File: src/rtl/wb_commit_buffer_pkg.sv
// ---------------------------------------------------------------------------
// wb_commit_buffer_pkg
// Shared core types for the writeback commit path.
//   execute_signals_t : registered execute-stage result handed to writeback
//   wb_entry_t        : what the commit buffer keeps per instruction
//   WB_DEPTH_DEFAULT  : default commit buffer depth
// ---------------------------------------------------------------------------
package wb_commit_buffer_pkg;

   localparam int unsigned WB_DEPTH_DEFAULT = 8;
   localparam int unsigned XLEN             = 32;
   localparam int unsigned REG_AW           = 5;

   // Execute-stage result, one per issue pipe
   typedef struct packed {
      logic              valid;
      logic [31:0]       inst;
      logic [REG_AW-1:0] rd;
      logic              reg_write;
      logic [XLEN-1:0]   result;
      logic [XLEN-1:0]   pc;
   } execute_signals_t;

   // Commit buffer entry; the instruction word is not needed past execute
   typedef struct packed {
      logic [REG_AW-1:0] rd;
      logic              reg_write;
      logic [XLEN-1:0]   result;
      logic [XLEN-1:0]   pc;
   } wb_entry_t;

endpackage : wb_commit_buffer_pkg

File: src/rtl/wb_commit_buffer_fifo.sv
// ---------------------------------------------------------------------------
// commit_fifo
// Dual-write / dual-read circular queue. Up to two elements are pushed and
// up to two popped per cycle; the two oldest elements are always visible.
// Pointers carry one extra wrap bit so full (count==DEPTH) and empty
// (count==0) are distinguishable without a separate flag.
//
// Ports:
//   clk, reset  : clock, asynchronous active-high reset
//   push_cnt_i  : number of elements pushed this cycle (0..2)
//   wdata0_i    : first (older) pushed element
//   wdata1_i    : second (younger) pushed element, used when push_cnt_i==2
//   pop_cnt_i   : number of elements popped this cycle (0..2)
//   rdata0_o    : element at head
//   rdata1_o    : element at head+1
//   count_o     : current occupancy
// The caller guarantees no overflow/underflow.
// ---------------------------------------------------------------------------
module commit_fifo
   import wb_commit_buffer_pkg::*;
#(
   parameter int unsigned DEPTH = WB_DEPTH_DEFAULT,
   parameter type         T     = wb_entry_t
) (
   input  logic                   clk,
   input  logic                   reset,
   input  logic [1:0]             push_cnt_i,
   input  T                       wdata0_i,
   input  T                       wdata1_i,
   input  logic [1:0]             pop_cnt_i,
   output T                       rdata0_o,
   output T                       rdata1_o,
   output logic [$clog2(DEPTH):0] count_o
);

   localparam int unsigned AW = $clog2(DEPTH);
   localparam int unsigned PW = AW + 1;

   logic [PW-1:0] head_q, head_d;
   logic [PW-1:0] tail_q, tail_d;
   logic [AW-1:0] head_idx, head_nxt_idx;
   logic [AW-1:0] tail_idx, tail_nxt_idx;

   T mem_q [DEPTH];

   // Storage indices and next-state pointers
   always_comb begin
      head_idx     = head_q[AW-1:0];
      tail_idx     = tail_q[AW-1:0];
      head_nxt_idx = head_idx + AW'(1);
      tail_nxt_idx = tail_idx + AW'(1);
      head_d       = head_q + PW'(pop_cnt_i);
      tail_d       = tail_q + PW'(push_cnt_i);
   end

   // Pointer registers
   always_ff @(posedge clk or posedge reset) begin
      if (reset) begin
         head_q <= '0;
         tail_q <= '0;
      end else begin
         head_q <= head_d;
         tail_q <= tail_d;
      end
   end

   // Storage array; contents are don't-care until pushed, so no reset
   always_ff @(posedge clk) begin
      if (push_cnt_i != 2'd0) begin
         mem_q[tail_idx] <= wdata0_i;
      end
      if (push_cnt_i == 2'd2) begin
         mem_q[tail_nxt_idx] <= wdata1_i;
      end
   end

   assign rdata0_o = mem_q[head_idx];
   assign rdata1_o = mem_q[head_nxt_idx];

   // Wrap bit makes the plain difference the occupancy
   assign count_o  = tail_q - head_q;

endmodule : commit_fifo

File: src/rtl/wb_commit_buffer.sv
// ---------------------------------------------------------------------------
// wb_commit_buffer
// Writeback commit buffer for the dual-issue core. Takes registered execute
// results from pipe A (older) and pipe B (younger), queues them in program
// order and retires up to two per cycle into the register file. RF write
// port 1 is shared with the LSU, which has priority on it.
//
// Optional feature macro: WB_RETIRE_STATS_EN adds the saturating 64-bit
// retired-instruction counter and its instret port.
//
// Ports:
//   clk, reset            : clock, asynchronous active-high reset
//   ex_a, ex_b            : execute results, A older than B
//   kill_b                : discard ex_b this cycle (pipe A redirect)
//   in_ready              : at least two free entries (combinational)
//   lsu_wr_en             : LSU owns RF write port 1 this cycle
//   wr0_en/addr/data      : RF write port 0 (combinational from head)
//   wr1_en/addr/data      : RF write port 1 (combinational from head+1)
//   count                 : current occupancy
//   instret               : retired-instruction counter (macro only)
// ---------------------------------------------------------------------------
module wb_commit_buffer
   import wb_commit_buffer_pkg::*;
#(
   parameter int unsigned DEPTH = WB_DEPTH_DEFAULT
) (
   input  logic                   clk,
   input  logic                   reset,
   input  execute_signals_t       ex_a,
   input  execute_signals_t       ex_b,
   input  logic                   kill_b,
   output logic                   in_ready,
   input  logic                   lsu_wr_en,
   output logic                   wr0_en,
   output logic [4:0]             wr0_addr,
   output logic [31:0]            wr0_data,
   output logic                   wr1_en,
   output logic [4:0]             wr1_addr,
   output logic [31:0]            wr1_data,
   output logic [$clog2(DEPTH):0] count
`ifdef WB_RETIRE_STATS_EN
   ,
   output logic [63:0]            instret
`endif
);

   localparam int unsigned CW = $clog2(DEPTH) + 1;

   logic       acc_a, acc_b;
   logic [1:0] push_cnt, pop_cnt;
   wb_entry_t  ent_a, ent_b, wdata0, wdata1;
   wb_entry_t  slot0, slot1;
   logic       ret0, ret1;
   logic       we0, we1, waw;
   logic       unused_fields;

   // Space for a full dual-issue group, from registered occupancy only
   always_comb begin
      in_ready = (CW'(DEPTH) - count) >= CW'(2);
   end

   // Lane acceptance and packing; a lone B lands in the first write slot
   always_comb begin
      acc_a     = 1'b0;
      acc_b     = 1'b0;
      push_cnt  = 2'd0;
      ent_a     = '0;
      ent_b     = '0;
      wdata0    = '0;
      wdata1    = '0;

      ent_a.rd        = ex_a.rd;
      ent_a.reg_write = ex_a.reg_write;
      ent_a.result    = ex_a.result;
      ent_a.pc        = ex_a.pc;
      ent_b.rd        = ex_b.rd;
      ent_b.reg_write = ex_b.reg_write;
      ent_b.result    = ex_b.result;
      ent_b.pc        = ex_b.pc;

      acc_a    = ex_a.valid && in_ready;
      acc_b    = ex_b.valid && !kill_b && in_ready;
      push_cnt = {1'b0, acc_a} + {1'b0, acc_b};
      wdata0   = acc_a ? ent_a : ent_b;
      wdata1   = ent_b;
   end

   commit_fifo #(
      .DEPTH (DEPTH),
      .T     (wb_entry_t)
   ) u_fifo (
      .clk        (clk),
      .reset      (reset),
      .push_cnt_i (push_cnt),
      .wdata0_i   (wdata0),
      .wdata1_i   (wdata1),
      .pop_cnt_i  (pop_cnt),
      .rdata0_o   (slot0),
      .rdata1_o   (slot1),
      .count_o    (count)
   );

   // Retire selection: head always goes, head+1 only if port 1 is free
   always_comb begin
      ret0    = 1'b0;
      ret1    = 1'b0;
      pop_cnt = 2'd0;

      ret0    = count != CW'(0);
      ret1    = (count >= CW'(2)) && !lsu_wr_en;
      pop_cnt = {1'b0, ret0} + {1'b0, ret1};
   end

   // RF writes; on a same-rd pair only the younger value lands
   always_comb begin
      we0      = 1'b0;
      we1      = 1'b0;
      waw      = 1'b0;
      wr0_en   = 1'b0;
      wr1_en   = 1'b0;

      we0      = ret0 && slot0.reg_write && (slot0.rd != 5'd0);
      we1      = ret1 && slot1.reg_write && (slot1.rd != 5'd0);
      waw      = we0 && we1 && (slot0.rd == slot1.rd);
      wr0_en   = we0 && !waw;
      wr1_en   = we1;
   end

   assign wr0_addr = slot0.rd;
   assign wr0_data = slot0.result;
   assign wr1_addr = slot1.rd;
   assign wr1_data = slot1.result;

   // Fields carried for debug/trace but not consumed here
   assign unused_fields = ^{ex_a.inst, ex_b.inst, slot0.pc, slot1.pc};

`ifdef WB_RETIRE_STATS_EN
   logic [63:0] instret_q, instret_d;
   logic [64:0] instret_sum;

   // Saturating add of this cycle's retire count
   always_comb begin
      instret_sum = {1'b0, instret_q} + 65'(pop_cnt);
      instret_d   = instret_sum[64] ? '1 : instret_sum[63:0];
   end

   always_ff @(posedge clk or posedge reset) begin
      if (reset) begin
         instret_q <= '0;
      end else begin
         instret_q <= instret_d;
      end
   end

   assign instret = instret_q;
`endif

endmodule : wb_commit_buffer

File: config.mk
export PLATFORM = ihp-sg13g2
export DESIGN_NAME = wb_commit_buffer
export DESIGN_NICKNAME = d
export VERILOG_FILES = /design/src/rtl/wb_commit_buffer_pkg.sv /design/src/rtl/wb_commit_buffer_fifo.sv /design/src/rtl/wb_commit_buffer.sv
export SDC_FILE = /design/constraint.sdc
export NUM_CORES = 1
export LEC_CHECK = 0
export ABC_AREA = 1
export BUFFER_PORTS_ARGS = -buffer_cell sg13g2_buf_4
export CORE_ASPECT_RATIO = 1.25
export CORE_MARGIN = 24
export CORE_UTILIZATION = 40
export CTS_CLUSTER_SIZE = 7
export DETAILED_ROUTE_END_ITERATION = 10
export PLACE_DENSITY = 0.62
export SLEW_MARGIN = 30
export SYNTH_ARGS = -nofsm -noshare
export SYNTH_HDL_FRONTEND = slang
export SYNTH_SLANG_ARGS = --single-unit
export TNS_END_PERCENT = 100
File: constraint.sdc
create_clock -name clk -period 2.8 [get_ports clk]
set_input_delay 0.56 -clock clk [delete_from_list [all_inputs] [get_ports clk]]
set_output_delay 0.56 -clock clk [all_outputs]
set_load 0.01 [all_outputs]
==> results of run 1 <==
-- power by group --
group	switching, uW	internal, uW
clock network	1490	2980
logic	7520	4660
registers	1070	9030
total	10100	16700
-- per-layer routing --
metal / share of wire / up-vias
Metal2: 0.46 / 9581
Metal1: - / 9882
Metal3: 0.46 / 1153
Metal5: 0.0013 / -
Metal4: 0.076 / 24
-- worst reg2reg max path, stage by stage, from the launching register on --
cell and delay (ns):
dfrbpq_1 0.33, inv_8 0.07, nand2_1 0.10, nand2_1 0.09, xnor2_1 0.17, inv_2 0.06
nand3_1 0.06, nand2_2 0.06, nand2_2 0.06, nand3_1 0.08, buf_2 0.15, buf_1 0.20
nor2_2 0.17, buf_1 0.33, buf_1 0.34, a22oi_1 0.16, o21ai_1 0.08
-- flip-flops by register name, summed over array words and instances (netlist names) --
register / cells
u_fifo.head_q: 4
u_fifo.mem_q: 304
u_fifo.tail_q: 4
-- logic make-up (layout without fill, tap and decap cells) --
| group | Yosys count | in the layout | synth area share |
|---|---|---|---|
| compound gates | 809 | 809 | 0.234 |
| other cells | 1 | 304 | 0.000197 |
| buf+inv | 561 | 856 | 0.151 |
| flops | 312 | 312 | 0.416 |
| xor+xnor | 15 | 15 | 0.00592 |
| simple gates | 858 | 858 | 0.193 |
-- area by class of cell --
type / count / area share
Clock buffer: 58 / 0.0609
Inverter: 266 / 0.0354
Multi-Input combinational cell: 1682 / 0.372
Sequential cell: 312 / 0.357
Tie cell: 304 / 0.0515
Timing Repair Buffer: 532 / 0.124
-- cells in the final DEF, fill, tap and decap left out, types with 57 or more instances in the layout --
master / count
tiehi: 304
a221oi_1: 100
nand2_1: 485
dfrbpq_1: 311
buf_4: 165
a22oi_1: 356
nand3_1: 86
nand2_2: 117
a21oi_1: 76
buf_16: 57
o21ai_1: 254
inv_1: 255
buf_1: 308
nor2_1: 84
-- worst paths after layout --
kind | startpoint | to | slack (ns) | depth (start not counted)
worst max-delay path | u_fifo.head_q[2]$_DFF_PP0_ | u_fifo.mem_q[4][58]$_DFFE_PP_ | 0.16 | 16
worst min-delay path | u_fifo.tail_q[3]$_DFF_PP0_ | u_fifo.tail_q[3]$_DFF_PP0_ | 0.28 | 1
worst max register to register | u_fifo.head_q[2]$_DFF_PP0_ | u_fifo.mem_q[4][58]$_DFFE_PP_ | 0.16 | 16
worst min register to register | u_fifo.tail_q[3]$_DFF_PP0_ | u_fifo.tail_q[3]$_DFF_PP0_ | 0.28 | 1
max in group asynchronous | reset | u_fifo.head_q[2]$_DFF_PP0_ | 2.05 | 2
min in group asynchronous | reset | u_fifo.head_q[1]$_DFF_PP0_ | 0.72 | 2
-- per-stage QoR --
| stage | utilization | instances |
|---|---|---|
| after floorplan | - | 2859 |
| after global placement | 0.439 | 3081 |
| after detailed placement | 0.439 | 3081 |
| after CTS | 0.468 | 3141 |
| after global routing | 0.470 | 3154 |
| final | 0.470 | 3154 |
-- repair_timing --
item | in CTS | in global routing
setup buffers | 2 | 13
setup endpoints to repair | 25 | 41
hold buffers | 0 | 0
cloned | 0 | 0
resized for setup | 3 | 10
pin swaps | 1 | 6
==> metrics, run 1 <==
status completed; total die area 124000 um^2; DRT Pass-1 Iters 5; Lkg Pwr 3.24 uW; DR vias/cell 6.54; Max-Cap Viols 0; slew margin rel. 0.757; register area 15300 um^2; crit path buf inv count 6; unrepaired setup endpoints after global routing no; Hold Path Class reg2reg; cells after synthesis 2556; f_max 379 MHz; Metal3 WL post-DR 49.9 mm; pre-CTS setup slack 0.139 ns; cts bufs inserted 54; post-DP HPWL 82.8 mm; Max IR drop VDD 0.0304 V; Power Dens Cells 624 nW/um^2; I/O pin count 291; vias in the first global route 19859; register area share after synthesis 0.416; number of well taps 0; Routed Antenna Nets 0; final worst setup slack 0.159 ns; Final #Nets 3362; FILL cells 5574; most instantiated cells after synthesis 486 x nand2_1, 356 x a22oi_1, 312 x dfrbpq_1; final instance area 42900 um^2; die height 387 um; final slew viol count 0; DR WL Metal4 8.29 mm; Syn Area/Cell 14.4 um^2; Worst path max stage delay 0.34 ns; FF+latch count, synth 312; crit-path leading delay family buffers and inverters; most used cell, CP buf_1; gr busiest metal Metal2; Post-synth top flop dfrbpq_1; critical path class reg2reg; Remaining Overflow, GRT 0; CTS max path bufs 3; DR iter-0 viols 1511; Metal4 GRT Util 0.00782; via count 20640; Tightest Pin Transition 0.610 ns; area delta synth->final 16.6%; minimum clock period 2.64 ns; Hold Slack 0.282 ns; total power 26800 uW; final setup fails 0; routed wire length 108 mm; Ys Warns 1; endpoints failing hold 0; share of post-route cells with drive strength above 1 0.138; CP cell instances inv_8, nand2_1, nand2_1, xnor2_1, inv_2, nand3_1, nand2_2, nand2_2, nand3_1, buf_2, buf_1, nor2_2, buf_1, buf_1, a22oi_1, o21ai_1; Starting Density 0.403; Synth Cell Area 36800 um^2; ranking of synthesized cells by area dfrbpq_1 42%, a22oi_1 11%, nand2_1 9.6%, o21ai_1 6.3%, a221oi_1 3.9%; critical path's slowest cell buf_1; largest net degree at the start of global routing 9; Synth area leader dfrbpq_1; GR Util Metal3 0.185; worst-path fanout max 8; count leader, synth nand2_1; Required @ worst endpoint 2.94 ns; worst skew pair latency 0.28 ns; initial antenna violation count 0; Post-DP Area 40100 um^2; CTS Sinks 312; Synth cell types 35; max-fanout violation count 0; crit start category flop; Synth top area share 0.416; Crit. End Element flop; Tcrit/Tclk final 0.943; DR WL/cell 34.4 um; Final GP Congestion 0.518; Multi-input gate area 16000 um^2; clk_skew 0.00583 ns; number of port buffers 162; first-pass GRT wire length 157 mm; DIE WIDTH 319 um; GR Layer Usage Metal2 0.265; num rows 89; H-tree depth 3; crit path DAT 2.78 ns; Total GRT Usage 0.112; CTS Root Cell buf_16; Clock Pin Slew Worst Setup and Hold Paths 0.02 ns; CTS tree done; # diodes 0; core region area 91200 um^2; setup tns final 0 ns; WL Metal2 50.1 mm; # DRC 0
(Power assumes the default switching activity.)
==> inputs of run 2 (changes only) <==
--- a/config.mk
+++ b/config.mk
@@ -5,7 +5,6 @@
 export SDC_FILE = /design/constraint.sdc
 export NUM_CORES = 1
 export LEC_CHECK = 0
-export ABC_AREA = 1
 export BUFFER_PORTS_ARGS = -buffer_cell sg13g2_buf_4
 export CORE_ASPECT_RATIO = 1.25
 export CORE_MARGIN = 24
==> run 2 against run 1 <==
Net effect:
- setup slack worse by 0.011 ns
- largest power group unchanged
- maximum frequency decreased by 0.41%
- sequential power hardly changed
- global-route usage decreased by 0.39 points
==> metrics, run 2 <==
CTS max path bufs 3; DIE WIDTH 322 um; Synth cell types 34; Synth area leader dfrbpq_1; Routed Antenna Nets 0; biggest regs u_fifo.mem_q (304), u_fifo.head_q (4), u_fifo.tail_q (4); worst skew pair latency 0.29 ns; cells after synthesis 2186; Remaining Overflow, GRT 0; crit start category flop; Starting Density 0.408; post-DP HPWL 82.7 mm; num rows 89; commonest non-fill, non-tap cells in the layout 312 x dfrbpq_1, 304 x tiehi, 262 x buf_1, 218 x o21ai_1, 208 x nand2_1; first-pass GRT wire length 154 mm; clk_skew 0.0131 ns; critical path class reg2out; non-filler cells, final 2718; crit path buf inv count 3; DR WL/cell 39.3 um; total power 27500 uW; DRT Pass-1 Iters 5; slew margin rel. 0.772; minimum clock period 2.65 ns; DR iter-0 viols 1535; worst-path fanout max 8; Tightest Pin Transition 0.571 ns; max reg flops 304; Syn Area/Cell 17.2 um^2; CTS Sinks 312; hold buffer count at CTS 0; Crit. End Element primary output; register area 15300 um^2; final setup fails 0; count leader, synth dfrbpq_1; Placed Cells 2654; die height 391 um; DR vias/cell 6.94; Post-synth top flop dfrbpq_1; cts bufs inserted 54; final slew viol count 0; number of port buffers 162; commonest non-fill, non-tap cell in the layout dfrbpq_1; FF+latch count, synth 312; utilization after layout 0.477; routed wire length 107 mm; register with the most flip-flops u_fifo.mem_q; Synth top area share 0.407; initial antenna violation count 0; Crit. Startpoint u_fifo.head_q[1]$_DFF_PP0_; f_max 377 MHz; share of post-route cells with drive strength above 1 0.104; WL Metal2 52.4 mm; # diodes 0; CTS Root Cell buf_16; via count 18872; Synth Cell Area 37600 um^2; H-tree depth 3; critical path's slowest cell mux4_1; Clock Pin Slew Worst Setup and Hold Paths 0.03 ns; # DRC 0; total die area 126000 um^2; register area share after synthesis 0.407; CTS tree done; ranking of synthesized cells by area dfrbpq_1 41%, mux4_1 14%, a22oi_1 6.0%, o21ai_1 5.3%, nand2_1 4.0%; number of well taps 0; Final #Nets 2926; Multi-input gate area 18100 um^2; Ys Warns 1; crit path DAT 2.09 ns; core region area 92000 um^2; Max-Cap Viols 0; CP cell instances buf_4, buf_2, mux4_1, mux2_1, nor4_1, nor4_1, a221oi_1, buf_4; area delta synth->final 17.0%; Final GP Congestion 0.544; RR Startpoint u_fifo.tail_q[2]$_DFF_PP0_; max-fanout violation count 0; Required @ worst endpoint 2.24 ns; vias in the first global route 18840; Tcrit/Tclk final 0.947; crit-path leading delay family buffers and inverters; FILL cells 5310; Hold Path Class reg2reg; Total GRT Usage 0.108; unrepaired setup endpoints after global routing yes; Max IR drop VDD 0.0120 V; I/O pin count 291; Power Dens Cells 627 nW/um^2; Hold Slack 0.290 ns; Worst path max stage delay 0.32 ns; final worst setup slack 0.148 ns; endpoints failing hold 0; DR WL Metal4 5.74 mm; Lkg Pwr 3.28 uW; pre-CTS setup slack 0.172 ns; status completed; largest net degree at the start of global routing 9; most instantiated cells after synthesis 312 x dfrbpq_1, 218 x o21ai_1, 208 x nand2_1; Metal3 WL post-DR 48.7 mm; Hold Crit Start u_fifo.head_q[3]$_DFF_PP0_
## run 2: cell count changes in the layout (fill, tap and decap cells not counted), moves of 42 or more
cell      change
mux2_1       +79
or4_1        +42
a21oi_1      -58
nand2_2     -115
mux4_1      +140
buf_1        -46
nor2_1       -67
nand3_1      +72
a221oi_1     -93
a22oi_1     -149
nand2b_1    +120
inv_1        -96
nand2_1     -277
## run 2: worst paths after layout
kind / end / cells after the start / slack, ns
max: wr0_en / 8 / 0.15
min: u_fifo.head_q[3]$_DFF_PP0_ / 1 / 0.29
max reg2reg: u_fifo.mem_q[2][49]$_DFFE_PP_ / 11 / 0.34
min reg2reg: u_fifo.head_q[3]$_DFF_PP0_ / 1 / 0.29
max in group asynchronous: u_fifo.head_q[3]$_DFF_PP0_ / 2 / 2.04
min in group asynchronous: u_fifo.head_q[1]$_DFF_PP0_ / 2 / 0.73
## run 2: routing by layer
metal,track usage,vias to the layer above,part of all wire
Metal1,-,8979,-
Metal2,0.262,9084,0.49
Metal5,0,-,0.00080
Metal4,0.00244,12,0.054
Metal3,0.176,797,0.46
## run 2: kinds of logic after synthesis
logic type                Yosys count  share of synthesized area
and+or+nand+nor                   707                      0.172
buffers and inverters             469                      0.110
AOI/OAI and AO/OA                 453                      0.121
DFF                               312                      0.407
muxes                             219                      0.180
xor gates and xnor gates           25                    0.00966
other                               1                   0.000193
## run 2: worst reg2reg max path, stage by stage, from the launching register on
cell      delay [ns]
dfrbpq_1        0.24
buf_1           0.18
inv_2           0.11
a22oi_1         0.10
nand4_1         0.15
xnor2_1         0.24
inv_4           0.09
mux2_1          0.22
buf_1           0.16
nand2b_1        0.38
buf_1           0.30
o21ai_1         0.15
## run 2: report_power, final
part           internal [uW]  total (uW)  switching (uW)
Clock                   2980        4510            1520
Combinational           6530       13200            6660
Sequential              8770        9860            1090
Total                  18300       27500            9270
## run 2: through the flow
step                TNS (ns)  cell area, um^2
global route         -0.0267            43900
CTS                        0            43900
detailed placement         0            41300
floorplan                  0            39800
finish                     0            43900
global placement           0            41300
## run 2: what timing repair did
action / 4_1_cts / 5_1_grt
gates resized for setup: 2 / 9
pin swaps: 0 / 2
endpoints found under the setup margin: 1 / 12
setup buffers: 0 / 6
gates cloned: 0 / 0
## run 2: layout make-up
| type | instances | share of cell area |
|---|---|---|
| Tie cell | 304 | 0.0502 |
| Multi-Input combinational cell | 1404 | 0.413 |
| Timing Repair Buffer | 479 | 0.110 |
| Clock buffer | 58 | 0.0594 |
| Sequential cell | 312 | 0.348 |
| Inverter | 161 | 0.0201 |
==> inputs of run 3 (changes only) <==
--- a/config.mk
+++ b/config.mk
@@ -6,12 +6,14 @@
 export NUM_CORES = 1
 export LEC_CHECK = 0
 export BUFFER_PORTS_ARGS = -buffer_cell sg13g2_buf_4
+export CELL_PAD_IN_SITES_DETAIL_PLACEMENT = 2
+export CELL_PAD_IN_SITES_GLOBAL_PLACEMENT = 2
 export CORE_ASPECT_RATIO = 1.25
 export CORE_MARGIN = 24
 export CORE_UTILIZATION = 40
 export CTS_CLUSTER_SIZE = 7
 export DETAILED_ROUTE_END_ITERATION = 10
-export PLACE_DENSITY = 0.62
+export PLACE_DENSITY = 0.85
 export SLEW_MARGIN = 30
 export SYNTH_ARGS = -nofsm -noshare
 export SYNTH_HDL_FRONTEND = slang
==> run 3 against run 2 <==
Net effect:
- global-route usage up 1.6 points
- die area unchanged
- setup slack worse by 0.090 ns
- routed wire length up 14%
- largest cell class unchanged
==> metrics, run 3 (synthesis gave the netlist of run 2 again) <==
Final #Nets 2929; non-filler cells, final 2721; # diodes 0; # DRC 0; final setup fails 0; biggest regs u_fifo.mem_q (304), u_fifo.head_q (4), u_fifo.tail_q (4); worst skew pair latency 0.29 ns; final slew viol count 0; via count 19517; H-tree depth 3; Power Dens Cells 640 nW/um^2; final worst setup slack 0.0578 ns; DIE WIDTH 322 um; core region area 92000 um^2; Tightest Pin Transition 0.492 ns; vias in the first global route 20219; commonest non-fill, non-tap cells in the layout 312 x dfrbpq_1, 304 x tiehi, 253 x buf_1, 218 x o21ai_1, 208 x nand2_1; total die area 126000 um^2; die height 391 um; CTS tree done; Placed Cells 2657; gr busiest metal Metal2; CTS max path bufs 3; Worst path max stage delay 0.28 ns; hold buffer count at CTS 0; post-DP HPWL 92.0 mm; Clock Pin Slew Worst Setup and Hold Paths 0.02 ns; number of port buffers 162; max-fanout violation count 0; commonest non-fill, non-tap cell in the layout dfrbpq_1; Hold Path Class reg2reg; GR Util Metal3 0.185; cts bufs inserted 54; crit path DAT 2.18 ns; register with the most flip-flops u_fifo.mem_q; initial antenna violation count 0; DRT Pass-1 Iters 6; Starting Density 0.408; number of well taps 0; Routed Antenna Nets 0; DR vias/cell 7.17; critical path class reg2out; worst-path fanout max 6; CTS Sinks 312; first-pass GRT wire length 176 mm; minimum clock period 2.74 ns; Post-DP Area 41400 um^2; Metal4 GRT Util 0.00891; Lkg Pwr 3.23 uW; CTS Root Cell buf_16; share of post-route cells with drive strength above 1 0.109; CP cell instances buf_1, buf_2, nor2b_1, a221oi_1, buf_2, nor2b_1, a21oi_1, nor4_1, nor4_1, a221oi_1, buf_4; area delta synth->final 17.3%; status completed; Total GRT Usage 0.124; max reg flops 304; Required @ worst endpoint 2.24 ns; Max-Cap Viols 0; routed wire length 122 mm; DR WL/cell 44.9 um; unrepaired setup endpoints after global routing yes; critical path's slowest cell dfrbpq_1; Final GP Congestion 0.525; num rows 89; crit start category flop; Remaining Overflow, GRT 0; I/O pin count 291; final instance area 44000 um^2; largest net degree at the start of global routing 9; clk_skew 0.00761 ns; Crit. End Element primary output; GR Layer Usage Metal2 0.315; Max IR drop VDD 0.0157 V; pre-CTS setup slack 0.128 ns; FILL cells 5786; Tcrit/Tclk final 0.979; slew margin rel. 0.804; DR iter-0 viols 1447; endpoints failing hold 0; f_max 365 MHz
-- run 3: cell count changes in the layout (fill, tap and decap cells not counted), sizes merged --
| cell | delta |
|---|---|
| buf | +3 |
-- run 3: cell type report --
class | count | area, um^2 | share of cell area
Multi-Input combinational cell | 1404 | 18100 | 0.412
Tie cell | 304 | 2210 | 0.0501
Sequential cell | 312 | 15300 | 0.347
Timing Repair Buffer | 482 | 4920 | 0.112
Inverter | 161 | 884 | 0.0201
Clock buffer | 58 | 2610 | 0.0592
-- run 3: worst paths after layout --
kind,slack [ns],from,cells past startpoint,endpoint
setup reg to reg,0.19,u_fifo.head_q[1]$_DFF_PP0_,12,u_fifo.mem_q[1][58]$_DFFE_PP_
min in group asynchronous,0.69,reset,2,u_fifo.head_q[2]$_DFF_PP0_
hold / removal,0.29,u_fifo.tail_q[3]$_DFF_PP0_,1,u_fifo.tail_q[3]$_DFF_PP0_
max in group asynchronous,2.08,reset,2,u_fifo.head_q[1]$_DFF_PP0_
hold reg to reg,0.29,u_fifo.tail_q[3]$_DFF_PP0_,1,u_fifo.tail_q[3]$_DFF_PP0_
setup / recovery,0.06,u_fifo.head_q[0]$_DFF_PP0_,11,wr0_en
-- run 3: what timing repair did --
item	CTS	global route
pin swaps	0	3
setup buffers	0	6
hold endpoints to repair	0	0
endpoints found under the setup margin	16	39
gates resized for setup	6	11
-- run 3: stage by stage --
step | setup TNS [ns] | util | total power, uW | hold WS [ns]
after global placement | 0 | 0.449 | 22800 | 0.281
after CTS | 0 | 0.478 | 28000 | 0.291
after detailed placement | 0 | 0.449 | 23300 | 0.281
after global routing | -0.137 | 0.478 | 29400 | 0.304
final | 0 | 0.478 | 28200 | 0.289
after floorplan | 0 | - | 18400 | 0.266
-- run 3: critical path: cells and delay by family, from the launching register on --
family,cells,cell delay [ns]
compound gates,3,0.46
buf+inv,4,0.67
flops,1,0.28
simple gates,4,0.47
-- run 3: report_power, final --
part           switching (uW)  internal (uW)  total [uW]
Combinational            7090           6610       13700
Sequential               1190           8770        9960
Clock                    1560           2980        4550
-- run 3: per-layer routing --
layer,up-vias,routed length (um)
Metal4,13,6830
Metal1,8989,-
Metal3,798,51100
Metal5,-,102
Metal2,9717,64200
